File: src/rtl/bht_sat_gshare.sv
`default_nettype none
// ============================================================================
//  Module      : bht_sat_gshare
//  Description : Branch history table of saturating counters with bimodal or
//                gshare indexing, registered prediction, execute-side training
//                port and a sequential one-entry-per-cycle flush engine.
//  Revision    : 1.0 - initial release
// ============================================================================
module bht_sat_gshare #(
    parameter int ENTRIES   = 16,
    parameter int CTR_BITS  = 2,
    parameter int PC_BITS   = 9,
    parameter int GHR_BITS  = 4,
    parameter int MODE      = 0,
    localparam int ADDR_BITS = $clog2(ENTRIES)
) (
    input  logic                 clk,
    input  logic                 reset,
    input  logic                 lookup_valid,
    input  logic [PC_BITS-1:0]   lookup_pc,
    output logic                 pred_valid,
    output logic                 prediction,
    output logic [ADDR_BITS-1:0] pred_index,
    input  logic                 update_valid,
    input  logic [ADDR_BITS-1:0] update_index,
    input  logic                 update_taken,
    input  logic                 flush,
    output logic                 busy
);

    // Weakly not-taken reset value, all-ones saturation ceiling, last entry.
    localparam logic [CTR_BITS-1:0]  c_init = CTR_BITS'((1 << (CTR_BITS - 1)) - 1);
    localparam logic [CTR_BITS-1:0]  c_max  = {CTR_BITS{1'b1}};
    localparam logic [CTR_BITS-1:0]  c_zero = '0;
    localparam logic [ADDR_BITS-1:0] c_last = ADDR_BITS'(ENTRIES - 1);

    typedef enum logic [0:0] {
        ST_IDLE  = 1'b0,
        ST_FLUSH = 1'b1
    } state_t;

    state_t                r_state;
    state_t                w_state_next;
    logic                  r_busy;
    logic [ADDR_BITS-1:0]  r_ptr;
    logic [GHR_BITS-1:0]   r_ghr;
    logic [GHR_BITS-1:0]   w_ghr_shift;
    logic [CTR_BITS-1:0]   r_table [ENTRIES];
    logic [CTR_BITS-1:0]   w_ctr_cur;
    logic [CTR_BITS-1:0]   w_ctr_next;
    logic [ADDR_BITS-1:0]  w_lookup_idx;
    logic                  r_pred_valid;
    logic                  r_prediction;
    logic [ADDR_BITS-1:0]  r_pred_index;
    logic                  w_idle;
    logic                  w_start_flush;
    logic                  w_do_lookup;
    logic                  w_do_update;
    logic                  w_unused_pc;

    // A flush request in IDLE beats any same-cycle lookup or update.
    assign w_idle        = (r_state == ST_IDLE);
    assign w_start_flush = w_idle & flush;
    assign w_do_lookup   = w_idle & ~flush & lookup_valid;
    assign w_do_update   = w_idle & ~flush & update_valid;

    // PC bits above the index are deliberately ignored.
    assign w_unused_pc = ^lookup_pc;

    generate
        if (MODE == 1) begin : g_gshare
            assign w_lookup_idx = lookup_pc[ADDR_BITS-1:0] ^ ADDR_BITS'(r_ghr);
        end else begin : g_bimodal
            assign w_lookup_idx = lookup_pc[ADDR_BITS-1:0];
        end
    endgenerate

    generate
        if (GHR_BITS == 1) begin : g_ghr_single
            assign w_ghr_shift = update_taken;
        end else begin : g_ghr_multi
            assign w_ghr_shift = {r_ghr[GHR_BITS-2:0], update_taken};
        end
    endgenerate

    // Saturating increment/decrement of the counter being trained.
    always_comb begin
        w_ctr_cur  = r_table[update_index];
        w_ctr_next = w_ctr_cur;
        if (update_taken) begin
            if (w_ctr_cur != c_max) begin
                w_ctr_next = w_ctr_cur + 1'b1;
            end
        end else begin
            if (w_ctr_cur != c_zero) begin
                w_ctr_next = w_ctr_cur - 1'b1;
            end
        end
    end

    // Flush sequencing: enter on request, leave after the last entry is written.
    always_comb begin
        w_state_next = r_state;
        case (r_state)
            ST_IDLE:  if (flush) w_state_next = ST_FLUSH;
            ST_FLUSH: if (r_ptr == c_last) w_state_next = ST_IDLE;
            default:  w_state_next = ST_IDLE;
        endcase
    end

    // State register; busy is a flopped copy of being in the flush state.
    always_ff @(posedge clk or negedge reset) begin
        if (!reset) begin
            r_state <= ST_IDLE;
            r_busy  <= 1'b0;
        end else begin
            r_state <= w_state_next;
            r_busy  <= (w_state_next == ST_FLUSH);
        end
    end

    // Sweep pointer and global history register.
    always_ff @(posedge clk or negedge reset) begin
        if (!reset) begin
            r_ptr <= '0;
            r_ghr <= '0;
        end else if (w_start_flush) begin
            r_ptr <= '0;
            r_ghr <= '0;
        end else if (r_state == ST_FLUSH) begin
            r_ptr <= r_ptr + 1'b1;
        end else if (w_do_update) begin
            r_ghr <= w_ghr_shift;
        end
    end

    // Counter table: flush sweep write or resolved-branch training.
    always_ff @(posedge clk or negedge reset) begin
        if (!reset) begin
            for (int i = 0; i < ENTRIES; i++) begin
                r_table[i] <= c_init;
            end
        end else if (r_state == ST_FLUSH) begin
            r_table[r_ptr] <= c_init;
        end else if (w_do_update) begin
            r_table[update_index] <= w_ctr_next;
        end
    end

    // Registered prediction, read before any same-cycle training write.
    always_ff @(posedge clk or negedge reset) begin
        if (!reset) begin
            r_pred_valid <= 1'b0;
            r_prediction <= 1'b0;
            r_pred_index <= '0;
        end else begin
            r_pred_valid <= w_do_lookup;
            if (w_do_lookup) begin
                r_prediction <= r_table[w_lookup_idx][CTR_BITS-1];
                r_pred_index <= w_lookup_idx;
            end
        end
    end

    assign pred_valid = r_pred_valid;
    assign prediction = r_prediction;
    assign pred_index = r_pred_index;
    assign busy       = r_busy;

endmodule
`default_nettype wire

File: config.mk
export PLATFORM = ihp-sg13g2
export DESIGN_NAME = bht_sat_gshare
export DESIGN_NICKNAME = d
export VERILOG_FILES = /design/src/rtl/bht_sat_gshare.sv
export SDC_FILE = /design/constraint.sdc
export NUM_CORES = 1
export LEC_CHECK = 0
export ABC_CLOCK_PERIOD_IN_PS = 1200
export BUFFER_PORTS_ARGS = -buffer_cell sg13g2_buf_4
export CAP_MARGIN = 25
export CORE_ASPECT_RATIO = 0.9
export CORE_MARGIN = 24
export CORE_UTILIZATION = 54
export CTS_CLUSTER_SIZE = 5
export DETAILED_ROUTE_END_ITERATION = 8
export GPL_ROUTABILITY_DRIVEN = 0
export PLACE_DENSITY = 0.78
export SLEW_MARGIN = 10
export SYNTH_ARGS = -nofsm -noshare
export SYNTH_HDL_FRONTEND = slang
export SYNTH_SLANG_ARGS = --single-unit
File: constraint.sdc
create_clock -name clk -period 1.2 [get_ports clk]
set_input_delay 0.24 -clock clk [delete_from_list [all_inputs] [get_ports clk]]
set_output_delay 0.24 -clock clk [all_outputs]
set_load 0.005 [all_outputs]
Word-level counts from Yosys, hierarchy flattened --
Cells that the tools add are included.
Word-level totals: output and inout port bits 7, flip-flop bits (word level) 43, input port bits 19
Operators by class: reductions and logical operators 5, multiplexer cells 21, add/sub/neg operators 3, bitwise operators 12, magnitude comparators 5, eq/ne operators 2
Operator list (count):
- 2-to-1 mux 32 bit | 2
- bitwise mux 32 bit | 1
- 2-to-1 mux 2 bit | 9
- bitwise AND 16 bit | 1
- binary-select mux 2 bit (select 4 bit) | 2
- demux 2 bit (select 4 bit) | 2
- inverter 16 bit | 1
- bitwise OR 16 bit | 1
- >= comparator 5 bit (second input constant) | 3
- inverter 4 -> 5 bit | 3
- less-than comparator 5 x 1 -> 1 bit (second input constant) | 2
- 2-to-1 mux 4 bit | 2
- nonzero test 2 bit | 3
- adder 4 x 1 -> 4 bit (second input constant) | 1
- bitwise AND 1 bit | 4
- == test 4 bit (second input constant) | 1
- adder 2 x 1 -> 2 bit (second input constant) | 1
- logical AND 1 bit | 2
- 2-to-1 mux 1 bit | 2
- inequality test 2 bit (second input constant) | 1
- inverter 1 bit | 2
- case mux 1 bit (2 select lines) | 1
- subtractor 2 x 1 -> 2 bit (second input constant) | 1

Longest topological paths before layout --
Gate-level depths: netlist of run 1.
word-level depth 10, mapped depth 9

Worst setup path before layout of run 1 --
OpenSTA, ideal clock, no wires.
path type input port to flip-flop, from input port update_index[0], to register r_table[21] (netlist name), setup time 0.127 ns, stages 8, arrival 1.111 ns, data required time 1.073 ns, slack -0.038 ns, cells stage by stage buf_8 -> buf_16 -> mux4_1 -> mux2_1 -> a22oi_1 -> nor2_2 -> mux2_1 -> o21ai_1
Between the ends: word-level cells in the longest chain between the ends 10, elaborated cells on any way between the ends 19, classes of those cells add/sub (2); order compare (2); eq/ne (1); mux (11); bitwise (1); reduce/logical (2)
RTL lines:
- start, declared | RTL line 25 | input logic [ADDR_BITS-1:0] update_index,
- inverter 4 -> 5 bit (not written as such) * | RTL line 88, 146
- binary-select mux 2 bit (select 4 bit) | RTL line 88 | w_ctr_cur = r_table[update_index];
- 2-to-1 mux 2 bit (not written as such) (2 in a row) | RTL line 88
- subtractor 2 x 1 -> 2 bit (tied with other cells) | RTL line 96 | w_ctr_next = w_ctr_cur - 1'b1;
- 2-to-1 mux 2 bit (on tied branches) | RTL line 95, 91
- 2-to-1 mux 2 bit | RTL line 90 | if (update_taken) begin
- bitwise mux 32 bit * | RTL line 146 | r_table[update_index] <= w_ctr_next;
- 2-to-1 mux 32 bit * | RTL line 145 | end else if (w_do_update) begin
- 2-to-1 mux 32 bit * | RTL line 143 | end else if (r_state == ST_FLUSH) begin
- end signal, assigned by index | RTL line 141 | r_table[i] <= c_init;
- end signal, assigned by index | RTL line 144 | r_table[r_ptr] <= c_init;
- end signal, assigned by index | RTL line 146
- end, declared | RTL line 48 | logic [CTR_BITS-1:0] r_table [ENTRIES];
Mark *: on every way between the ends. The rest lies on a longest branch, timed or not. The select of a mux whose other input is x is not followed. A chain may end at the register's enable or synchronous reset.

Final worst setup path of run 1 --
from register r_table[13] (netlist name), to register r_table[15] (netlist name)
Between the ends: word-level cells in the longest chain between the ends 9, elaborated cells on any way between the ends 13, classes of those cells add/sub (2); eq/ne (1); mux (9); reduce/logical (1)
RTL lines (RTL line):
- binary-select mux 2 bit (select 4 bit) * | 88
- 2-to-1 mux 2 bit (not written as such) * (2 in a row) | 88
- subtractor 2 x 1 -> 2 bit (tied with other cells) | 96
- 2-to-1 mux 2 bit (on tied branches) | 95, 91
- 2-to-1 mux 2 bit * | 90
- bitwise mux 32 bit * | 146
- 2-to-1 mux 32 bit * | 145
- 2-to-1 mux 32 bit * | 143
Marks and branches as above.

==> results.json, run 1 <==
{
  "synth_area_leaders": "dfrbpq_1 (42%), mux4_1 (9.8%), o21ai_1 (8.1%), nand2_1 (6.0%), mux2_1 (3.9%)",
  "ff2ff_path_depth": 7,
  "hold_buffers": 0,
  "synth_fp_nets": 326,
  "route.metal3.wl_mm": 5.268,
  "critPathKind": "flip-flop to flip-flop",
  "fin_skew_ns": 0.009231,
  "nets": 441,
  "slew_headroom_pct": 88.23,
  "drv_fanout": 0,
  "clkTransAtPathRegs_ns": 0.05,
  "pin_count": 26,
  "finalSetupViolCount": 0,
  "setup_tns_ns": 0,
  "rsz0062_at_grt": "true",
  "cts_tree": "done",
  "tightest_slew_ns": 0.2950,
  "grt.overflow.total": 0,
  "leakage_nw": 204.5,
  "ant_nets": 0,
  "reg2reg_from": "r_table[13]",
  "maxSlewViolCount": 0,
  "synth_commonest_cells": "o21ai_1 (45), dfrbpq_1 (43), nand2_1 (42)",
  "drt_drc_violations_left": 0,
  "dpl_cell_area_sq_um": 5817,
  "areaGrowthSynthToFinish_pct": 20.78,
  "routed_via_density": 6.412,
  "wl_metal4_microns": 635,
  "synth.distinct_cells": 31,
  "max_freq_ghz": 0.8407,
  "grtUsageTotal_pct": 7.210,
  "cp-end-kind": "flip-flop",
  "cts_made_buffers": 9,
  "peakVddDrop_mv": 7.926,
  "clock_sinks": 43,
  "hold_path_class": "input port to flip-flop",
  "ctsLongestPathBuffers": 2,
  "top_layer_used": "Metal4",
  "p_per_area_nw_per_um2": 766.1,
  "ys_warn_count": 1,
  "hold_slack_ns": 0.2168,
  "grt_pass1_vias": 2735,
  "fin_crit_sh_pct": 99.13,
  "drive_gt1_share_pct": 16.24,
  "start_util_pct": 57.24,
  "maxCapViolCount": 0,
  "wl_per_cell_microns": 25.90,
  "ys_seq_elements": 43,
  "synth_area_sq_um": 5064,
  "outcome": "finished, final reports clean",
  "grt_max_degree": 9,
  "synth_top_area_cell": "dfrbpq_1",
  "syn_area_per_cell_sq_um": 16.50,
  "fp.dieW_microns": 150.1,
  "insertion_delay_ns": 0.23,
  "dp_hpwl_mm": 8.589,
  "holdPathEnd": "pred_index[1]",
  "synth_top_area_share_pct": 41.60,
  "r2r_end": "r_table[15]",
  "yosys_most_used_dff": "dfrbpq_1",
  "dieHeight_microns": 139.9,
  "cp_max_fo": 4,
  "hold_violations": 0,
  "hp-start": "lookup_pc[1]",
  "drt-total-wl_mm": 11.01,
  "htree_levels": 3,
  "startpoint_type": "flip-flop",
  "synth_most_common_cell": "o21ai_1",
  "hold_path_depth": 2,
  "wl_metal2_mm": 5.102,
  "drt-initial-drc-count": 209,
  "design_area_sq_um": 6116,
  "ys_seq_area_share_pct": 41.60,
  "required_ns": 1.31,
  "die-area_sq_um": 20990,
  "antenna_found_initial": 0,
  "row_count": 23,
  "syn_inst": 307,
  "nFillCells": 434,
  "routed-via-count": 2725,
  "drtPass1Iterations": 4,
  "nWellTaps": 0,
  "core_area_sq_um": 8847,
  "grt_pass1_wl_mm": 17.14,
  "worstPathArrival_ns": 1.30,
  "timing.final.crit_period_ns": 1.190,
  "io_buffers": 20,
  "antennaDiodeCount": 0,
  "cts_root_buffer": "buf_4",
  "r2r_slack_ns": 0.01
}
## cell families after synthesis
logic type             Yosys count  synth area share, %
AND/OR/NAND/NOR                122                20.17
AO/OA/AOI/OAI                   79                15.00
flip-flops                      43                41.60
buffers and inverters           36                8.528
multiplexers                    25                14.12
XOR/XNOR                         2               0.5733
## layout by cell type, fill, tap and decap left out
cell | Yosys | routed
nand2_2 | 0 | 1
nor3_1 | 5 | 4
nand4_1 | 3 | 3
and2_2 | 1 | 1
inv_1 | 18 | 23
mux2_1 | 11 | 10
nor3_2 | 0 | 1
mux2_2 | 1 | 2
and3_1 | 1 | 1
and2_1 | 6 | 6
xnor2_1 | 1 | 1
buf_8 | 4 | 5
nor2_1 | 22 | 22
nor4_1 | 4 | 1
buf_2 | 1 | 13
or2_2 | 1 | 1
xor2_1 | 1 | 1
or2_1 | 2 | 2
or4_1 | 1 | 1
o21ai_1 | 45 | 45
nor2b_2 | 0 | 1
buf_1 | 7 | 79
dfrbpq_2 | 0 | 4
buf_4 | 3 | 34
nor2b_1 | 6 | 5
nor2_2 | 3 | 3
a21o_1 | 6 | 6
nor4_2 | 0 | 3
nand2_1 | 42 | 41
dfrbpq_1 | 43 | 39
a21oi_1 | 16 | 16
nand3_1 | 18 | 18
a22oi_1 | 12 | 12
nand2b_1 | 7 | 7
mux4_1 | 13 | 13
## per-layer routing
layer	track usage (%)	vias up
Metal2	16.58	1263
Metal4	0.1729	0
Metal3	12.48	101
Metal5	0	-
Metal1	-	1361
## area by class of cell
cell class | count | area, sq um | share of cell area (%)
multi-input cells | 228 | 2575 | 42.09
clock buffers | 9 | 130.6 | 2.136
flip-flops and latches | 43 | 2114 | 34.56
inverters | 18 | 97.98 | 1.602
repair buffers | 122 | 1172 | 19.16
clock inverters | 5 | 27.22 | 0.4450
## worst max-delay path by stage
stage	end	depth (start not counted)	from	slack, ns
CTS	r_table[12]	7	r_table[15]	0.01
detailed placement	r_table[12]	9	update_index[1]	-0.24
floorplan	r_table[20]	8	update_index[1]	-0.03
global route	r_table[3]	7	r_table[5]	-0.05
finish	r_table[15]	7	r_table[13]	0.01
global placement	r_table[12]	9	update_index[1]	-0.20
## stage by stage
step                      util (%)  instances  power [mW]  worst slack [ns]
after floorplan                  -        307       3.479          -0.02569
after global placement       65.75        404       3.950           -0.1970
after detailed placement     65.75        404       4.001           -0.2353
after CTS                    67.62        419       4.631           0.01411
after global routing         69.13        425       4.910          -0.05427
final                        69.13        425       4.686           0.01047
## worst max-delay path, stage by stage, from the launching register on
cell,delay [ns]
dfrbpq_1,0.19
mux4_1,0.19
mux2_2,0.15
or2_1,0.14
nor2b_2,0.10
o21ai_1,0.11
buf_2,0.13
o21ai_1,0.07
## sequential cells by signal (all words and copies together), names as in the netlist
register    flops
busy            1
pred_valid      1
pred_index      4
r_table        32
prediction      1
r_ptr           4
## power by group
| group | total [mW] | switching [mW] | internal [mW] |
|---|---|---|---|
| Combinational | 1.51 | 0.800 | 0.707 |
| Sequential | 2.55 | 0.154 | 2.40 |
| Clock | 0.628 | 0.340 | 0.288 |
## what timing repair did
item,in CTS,in global routing
cloned,0,0
hold endpoints to repair,0,0
setup buffers,1,6
pin swaps,1,12
resized for setup,0,15
setup endpoints to repair,1,21
No activity file was read; power rests on OpenSTA's default activity.
==> inputs of run 2 (changes only) <==
--- a/config.mk
+++ b/config.mk
@@ -15,6 +15,7 @@
 export DETAILED_ROUTE_END_ITERATION = 8
 export GPL_ROUTABILITY_DRIVEN = 0
 export PLACE_DENSITY = 0.78
+export SETUP_SLACK_MARGIN = 0.15
 export SLEW_MARGIN = 10
 export SYNTH_ARGS = -nofsm -noshare
 export SYNTH_HDL_FRONTEND = slang
==> results.json, run 2 (same netlist as run 1, synthesis figures left out) <==
{
  "outcome": "finished, violations left",
  "violations": "negative setup slack",
  "slew_headroom_pct": 87.16,
  "cts_root_buffer": "buf_4",
  "drive_gt1_share_pct": 20.99,
  "drv_fanout": 0,
  "ant_nets": 0,
  "fp.dieW_microns": 150.1,
  "p_sw_mw": 1.310,
  "drt-total-wl_mm": 11.37,
  "cts_tree": "done",
  "maxCapViolCount": 0,
  "p_per_area_nw_per_um2": 763.9,
  "crit_buf_inv": 2,
  "switching_share_pct": 27.71,
  "design_power_total_mw": 4.726,
  "nWellTaps": 0,
  "peakVddDrop_mv": 6.548,
  "antennaDiodeCount": 0,
  "drt-initial-drc-count": 323,
  "drtPass1Iterations": 4,
  "clkTransAtPathRegs_ns": 0.04,
  "hold_path_class": "input port to flip-flop",
  "startpoint_type": "input port",
  "cpLargestDelayFamily": "compound AO/OA/AOI/OAI gates",
  "clock_power_share_pct": 13.0,
  "pin_count": 26,
  "critPathKind": "input port to flip-flop",
  "ctsLongestPathBuffers": 2,
  "clock_sinks": 43,
  "max_freq_ghz": 0.8144,
  "nets": 440,
  "top_usage_layer": "Metal2",
  "dp_hpwl_mm": 8.966,
  "insertion_delay_ns": 0.23,
  "final_cell_mix": "buf_1 (81), o21ai_1 (45), nand2_1 (40), buf_4 (33), dfrbpq_1 (25)",
  "cp-end-kind": "flip-flop",
  "areaGrowthSynthToFinish_pct": 22.18,
  "io_buffers": 20,
  "crit_top_cell": "o21ai_1",
  "fin_skew_ns": 0.007146,
  "grt.overflow.total": 0,
  "hold_violations": 0,
  "cellInternalPower_mw": 3.417,
  "fin_crit_sh_pct": 102.3,
  "leakage_nw": 206.6,
  "die-area_sq_um": 20990,
  "rsz0062_at_grt": "true",
  "row_count": 23,
  "cts_made_buffers": 9,
  "metal2_usage_pct": 17.47,
  "cp_max_fo": 7,
  "grt.metal3_usage_pct": 12.65,
  "htree_levels": 3,
  "routed_via_density": 6.467,
  "finalSetupViolCount": 8,
  "grtUsageTotal_pct": 7.449,
  "tightest_slew_ns": 0.3219,
  "seqPwrFrac_pct": 54.5,
  "critical_path.max_stage_delay_ns": 0.32,
  "maxSlewViolCount": 0,
  "setup_ws_ns": -0.02797,
  "required_ns": 1.29,
  "grt_pass1_wl_mm": 17.60,
  "nFillCells": 412,
  "worstPathArrival_ns": 1.32,
  "power_frac_comb_pct": 32.5,
  "hold_slack_ns": 0.2116,
  "grt_max_degree": 9,
  "drt_drc_violations_left": 0,
  "final_common_cell": "buf_1",
  "grt_pass1_vias": 2648,
  "timing.final.crit_period_ns": 1.228,
  "antenna_found_initial": 0,
  "start_util_pct": 57.24,
  "grt_use_metal4_pct": 0.1513,
  "pre_cts_slack_ns": -0.2526,
  "hold_buffers": 0,
  "dieHeight_microns": 139.9,
  "routed-via-count": 2742,
  "largest_reg_flops": 32,
  "core_area_sq_um": 8847,
  "crit_path_top_delay_cell": "mux4_1",
  "wl_per_cell_microns": 26.81,
  "cp_cell_sequence": "buf_4 > mux4_1 > o21ai_1 > a22oi_1 > and2_2 > buf_8 > o21ai_1",
  "largest-register": "r_table"
}
run 2: worst reg2reg max path, stage by stage, from the launching register on:
cell and delay [ns]:
dfrbpq_2 0.20, mux4_1 0.26, o21ai_1 0.13, a22oi_1 0.16
and2_2 0.16, buf_8 0.08, o21ai_1 0.10
run 2: path summary, 6_finish.rpt:
kind / start / cells after the start / endpoint / slack (ns)
worst max-delay path: update_index[1] / 7 / r_table[26] / -0.03
worst max register to register: r_table[20] / 6 / r_table[26] / -0.03
min in group asynchronous: reset / 1 / r_table[14] / 0.24
worst min-delay path: lookup_pc[1] / 2 / pred_index[1] / 0.21
max in group asynchronous: reset / 3 / r_table[2] / 0.67
worst min register to register: r_table[16] / 2 / r_table[16] / 0.30
run 2: timing repair:
action,in CTS,in global routing
endpoints found under the setup margin,33,32
pin swaps,13,16
resized for setup,16,16
setup buffers,10,9
run 2: final cells by class:
class	count	area (sq um)	area share [%]
timing repair buffer	121	1168	18.89
inverter	18	97.98	1.584
multi-input combinational	228	2624	42.40
clock inverter	5	27.22	0.4399
sequential	43	2139	34.57
clock buffer	9	130.6	2.111
run 2: metal layers:
metal / wire (microns) / vias to the layer above
Metal5: 0 / -
Metal4: 646 / 0
Metal3: 5390 / 117
Metal2: 5330 / 1257
Metal1: - / 1368
run 2: through the flow:
stage	utilization, %	std cells	area, sq um	setup TNS, ns
after floorplan	-	307	5151	-0.1420
after global placement	65.32	391	5779	-4.294
after detailed placement	65.32	391	5779	-5.795
after CTS	68.50	415	6060	0
after global routing	69.93	424	6187	-1.053
final	69.93	424	6187	-0.07939
run 2: power groups by stage:
stage / Clock (mW) / Sequential (mW) / Combinational [mW]
floorplan: 0 / 2.52 / 0.974
global route: 0.675 / 2.60 / 1.67
global placement: 0 / 2.58 / 1.39
finish: 0.616 / 2.57 / 1.54
detailed placement: 0 / 2.59 / 1.44
CTS: 0.624 / 2.57 / 1.47
==> inputs of run 3 (changes only) <==
--- a/config.mk
+++ b/config.mk
@@ -14,6 +14,7 @@
 export CTS_CLUSTER_SIZE = 5
 export DETAILED_ROUTE_END_ITERATION = 8
 export GPL_ROUTABILITY_DRIVEN = 0
+export GPL_TIMING_DRIVEN = 0
 export PLACE_DENSITY = 0.78
 export SETUP_SLACK_MARGIN = 0.15
 export SLEW_MARGIN = 10
==> results.json, run 3 (same netlist as run 1, synthesis figures left out) <==
{
  "outcome": "finished, violations left",
  "violations": "negative setup slack",
  "drt-initial-drc-count": 289,
  "antennaDiodeCount": 0,
  "grt.overflow.total": 0,
  "ctsLongestPathBuffers": 2,
  "final_cell_mix": "buf_1 (49), o21ai_1 (45), nand2_1 (35), buf_4 (31), dfrbpq_1 (30)",
  "grt_pass1_vias": 2680,
  "cp-end-kind": "flip-flop",
  "largest_reg_flops": 32,
  "ant_nets": 0,
  "cts_root_buffer": "buf_4",
  "io_buffers": 17,
  "slew_headroom_pct": 85.72,
  "fin_crit_sh_pct": 103.6,
  "pre_cts_slack_ns": -0.5670,
  "timing.final.crit_period_ns": 1.243,
  "cp_max_fo": 5,
  "nFillCells": 411,
  "p_sw_mw": 1.358,
  "setup_ws_ns": -0.04262,
  "drtPass1Iterations": 4,
  "insertion_delay_ns": 0.24,
  "routed-via-count": 2784,
  "drt_drc_violations_left": 0,
  "crit_buf_inv": 3,
  "design_area_sq_um": 6341,
  "peakVddDrop_mv": 7.134,
  "hold_slack_ns": 0.1945,
  "clock_sinks": 43,
  "maxCapViolCount": 0,
  "cts_made_buffers": 9,
  "critical_path.max_stage_delay_ns": 0.28,
  "hold_violations": 0,
  "startpoint_type": "input port",
  "dpl_cell_area_sq_um": 5550,
  "grtUsageTotal_pct": 7.933,
  "drv_fanout": 0,
  "leakage_nw": 201.6,
  "tightest_slew_ns": 0.3581,
  "wl_per_cell_microns": 30.53,
  "core_area_sq_um": 8847,
  "fin_skew_ns": 0.01017,
  "grt_pass1_wl_mm": 18.45,
  "nWellTaps": 0,
  "pin_count": 26,
  "finalSetupViolCount": 12,
  "crit_path_top_delay_cell": "mux4_1",
  "fp.dieW_microns": 150.1,
  "critPathKind": "input port to flip-flop",
  "max_freq_ghz": 0.8048,
  "power_frac_comb_pct": 34.7,
  "crit_top_cell": "buf_16",
  "multi_input_area_sq_um": 2678,
  "start_util_pct": 57.24,
  "clkTransAtPathRegs_ns": 0.05,
  "p_per_area_nw_per_um2": 769.5,
  "cellInternalPower_mw": 3.521,
  "dieHeight_microns": 139.9,
  "final_common_cell": "buf_1",
  "seqPwrFrac_pct": 52.2,
  "areaGrowthSynthToFinish_pct": 25.22,
  "maxSlewViolCount": 0,
  "cts_tree": "done",
  "seq_area_sq_um": 2130,
  "design_power_total_mw": 4.879,
  "worstPathArrival_ns": 1.36,
  "cpLargestDelayFamily": "compound AO/OA/AOI/OAI gates",
  "row_count": 23,
  "largest-register": "r_table",
  "htree_levels": 3,
  "setup_tns_ns": -0.1494,
  "clock_power_share_pct": 13.1,
  "switching_share_pct": 27.83,
  "routed_via_density": 6.943,
  "hold_path_class": "input port to flip-flop",
  "cp_cell_sequence": "buf_16 > buf_16 > buf_16 > mux4_1 > o21ai_1 > a22oi_1 > and2_2 > a21o_1 > o21ai_1",
  "antenna_found_initial": 0,
  "dp_hpwl_mm": 8.623,
  "rsz0062_at_grt": "true",
  "drt-total-wl_mm": 12.24,
  "die-area_sq_um": 20990,
  "drive_gt1_share_pct": 26.68,
  "grt_max_degree": 9,
  "nets": 417,
  "required_ns": 1.31
}
## run 3: cell types whose count changed in the layout (fill, tap and decap cells not counted), sizes merged
cell | previous run | this run
buf | 130 | 107
## run 3: worst register-to-register path: stages, from the launching register on
cell and delay (ns):
dfrbpq_2 0.19, mux4_1 0.19, mux2_1 0.14, or2_1 0.15, nor2b_2 0.10, o21ai_1 0.10, buf_4 0.15, o21ai_1 0.07
## run 3: final timing paths
kind	slack [ns]	from	cells past startpoint	endpoint
max	-0.04	update_index[0]	9	r_table[20]
min	0.19	lookup_pc[1]	2	pred_index[1]
max reg2reg	-0.03	r_table[13]	7	r_table[9]
min reg2reg	0.29	r_table[28]	2	r_table[28]
max in group asynchronous	0.47	reset	3	r_table[22]
min in group asynchronous	0.43	reset	2	r_table[10]
## run 3: timing repair
action | in CTS | in global routing
pin swaps | 15 | 19
hold buffers | 0 | 0
setup buffers | 25 | 17
resized for setup | 43 | 19
setup endpoints to repair | 38 | 38
## run 3: metrics by stage
step | utilization [%] | cells
2_1_floorplan | - | 307
3_3_place_gp | 61.01 | 324
3_5_place_dp | 62.74 | 345
4_1_cts | 69.32 | 384
5_1_grt | 71.68 | 401
6_report | 71.68 | 401
## run 3: layout make-up
type,count,area share (%)
Multi-Input combinational cell,228,42.23
Sequential cell,43,33.59
Timing Repair Buffer,80,14.19
Buffer,18,5.923
Clock buffer,9,2.060
Inverter,18,1.574
Clock inverter,5,0.4292
## run 3: power by group through the flow
stage	registers (mW)	logic (mW)	clock network, mW
2_1_floorplan	2.52	0.974	0
3_3_place_gp	2.55	1.35	0
3_5_place_dp	2.57	1.42	0
4_1_cts	2.54	1.59	0.655
5_1_grt	2.58	1.83	0.709
6_report	2.55	1.69	0.638
## run 3: routing by layer
layer / track usage, % / wire length (microns) / vias to the layer above
Metal2: 18.79 / 5587 / 1274
Metal1: - / - / 1320
Metal4: 0.2162 / 1150 / 4
Metal5: 0 / 20 / -
Metal3: 13.29 / 5484 / 186
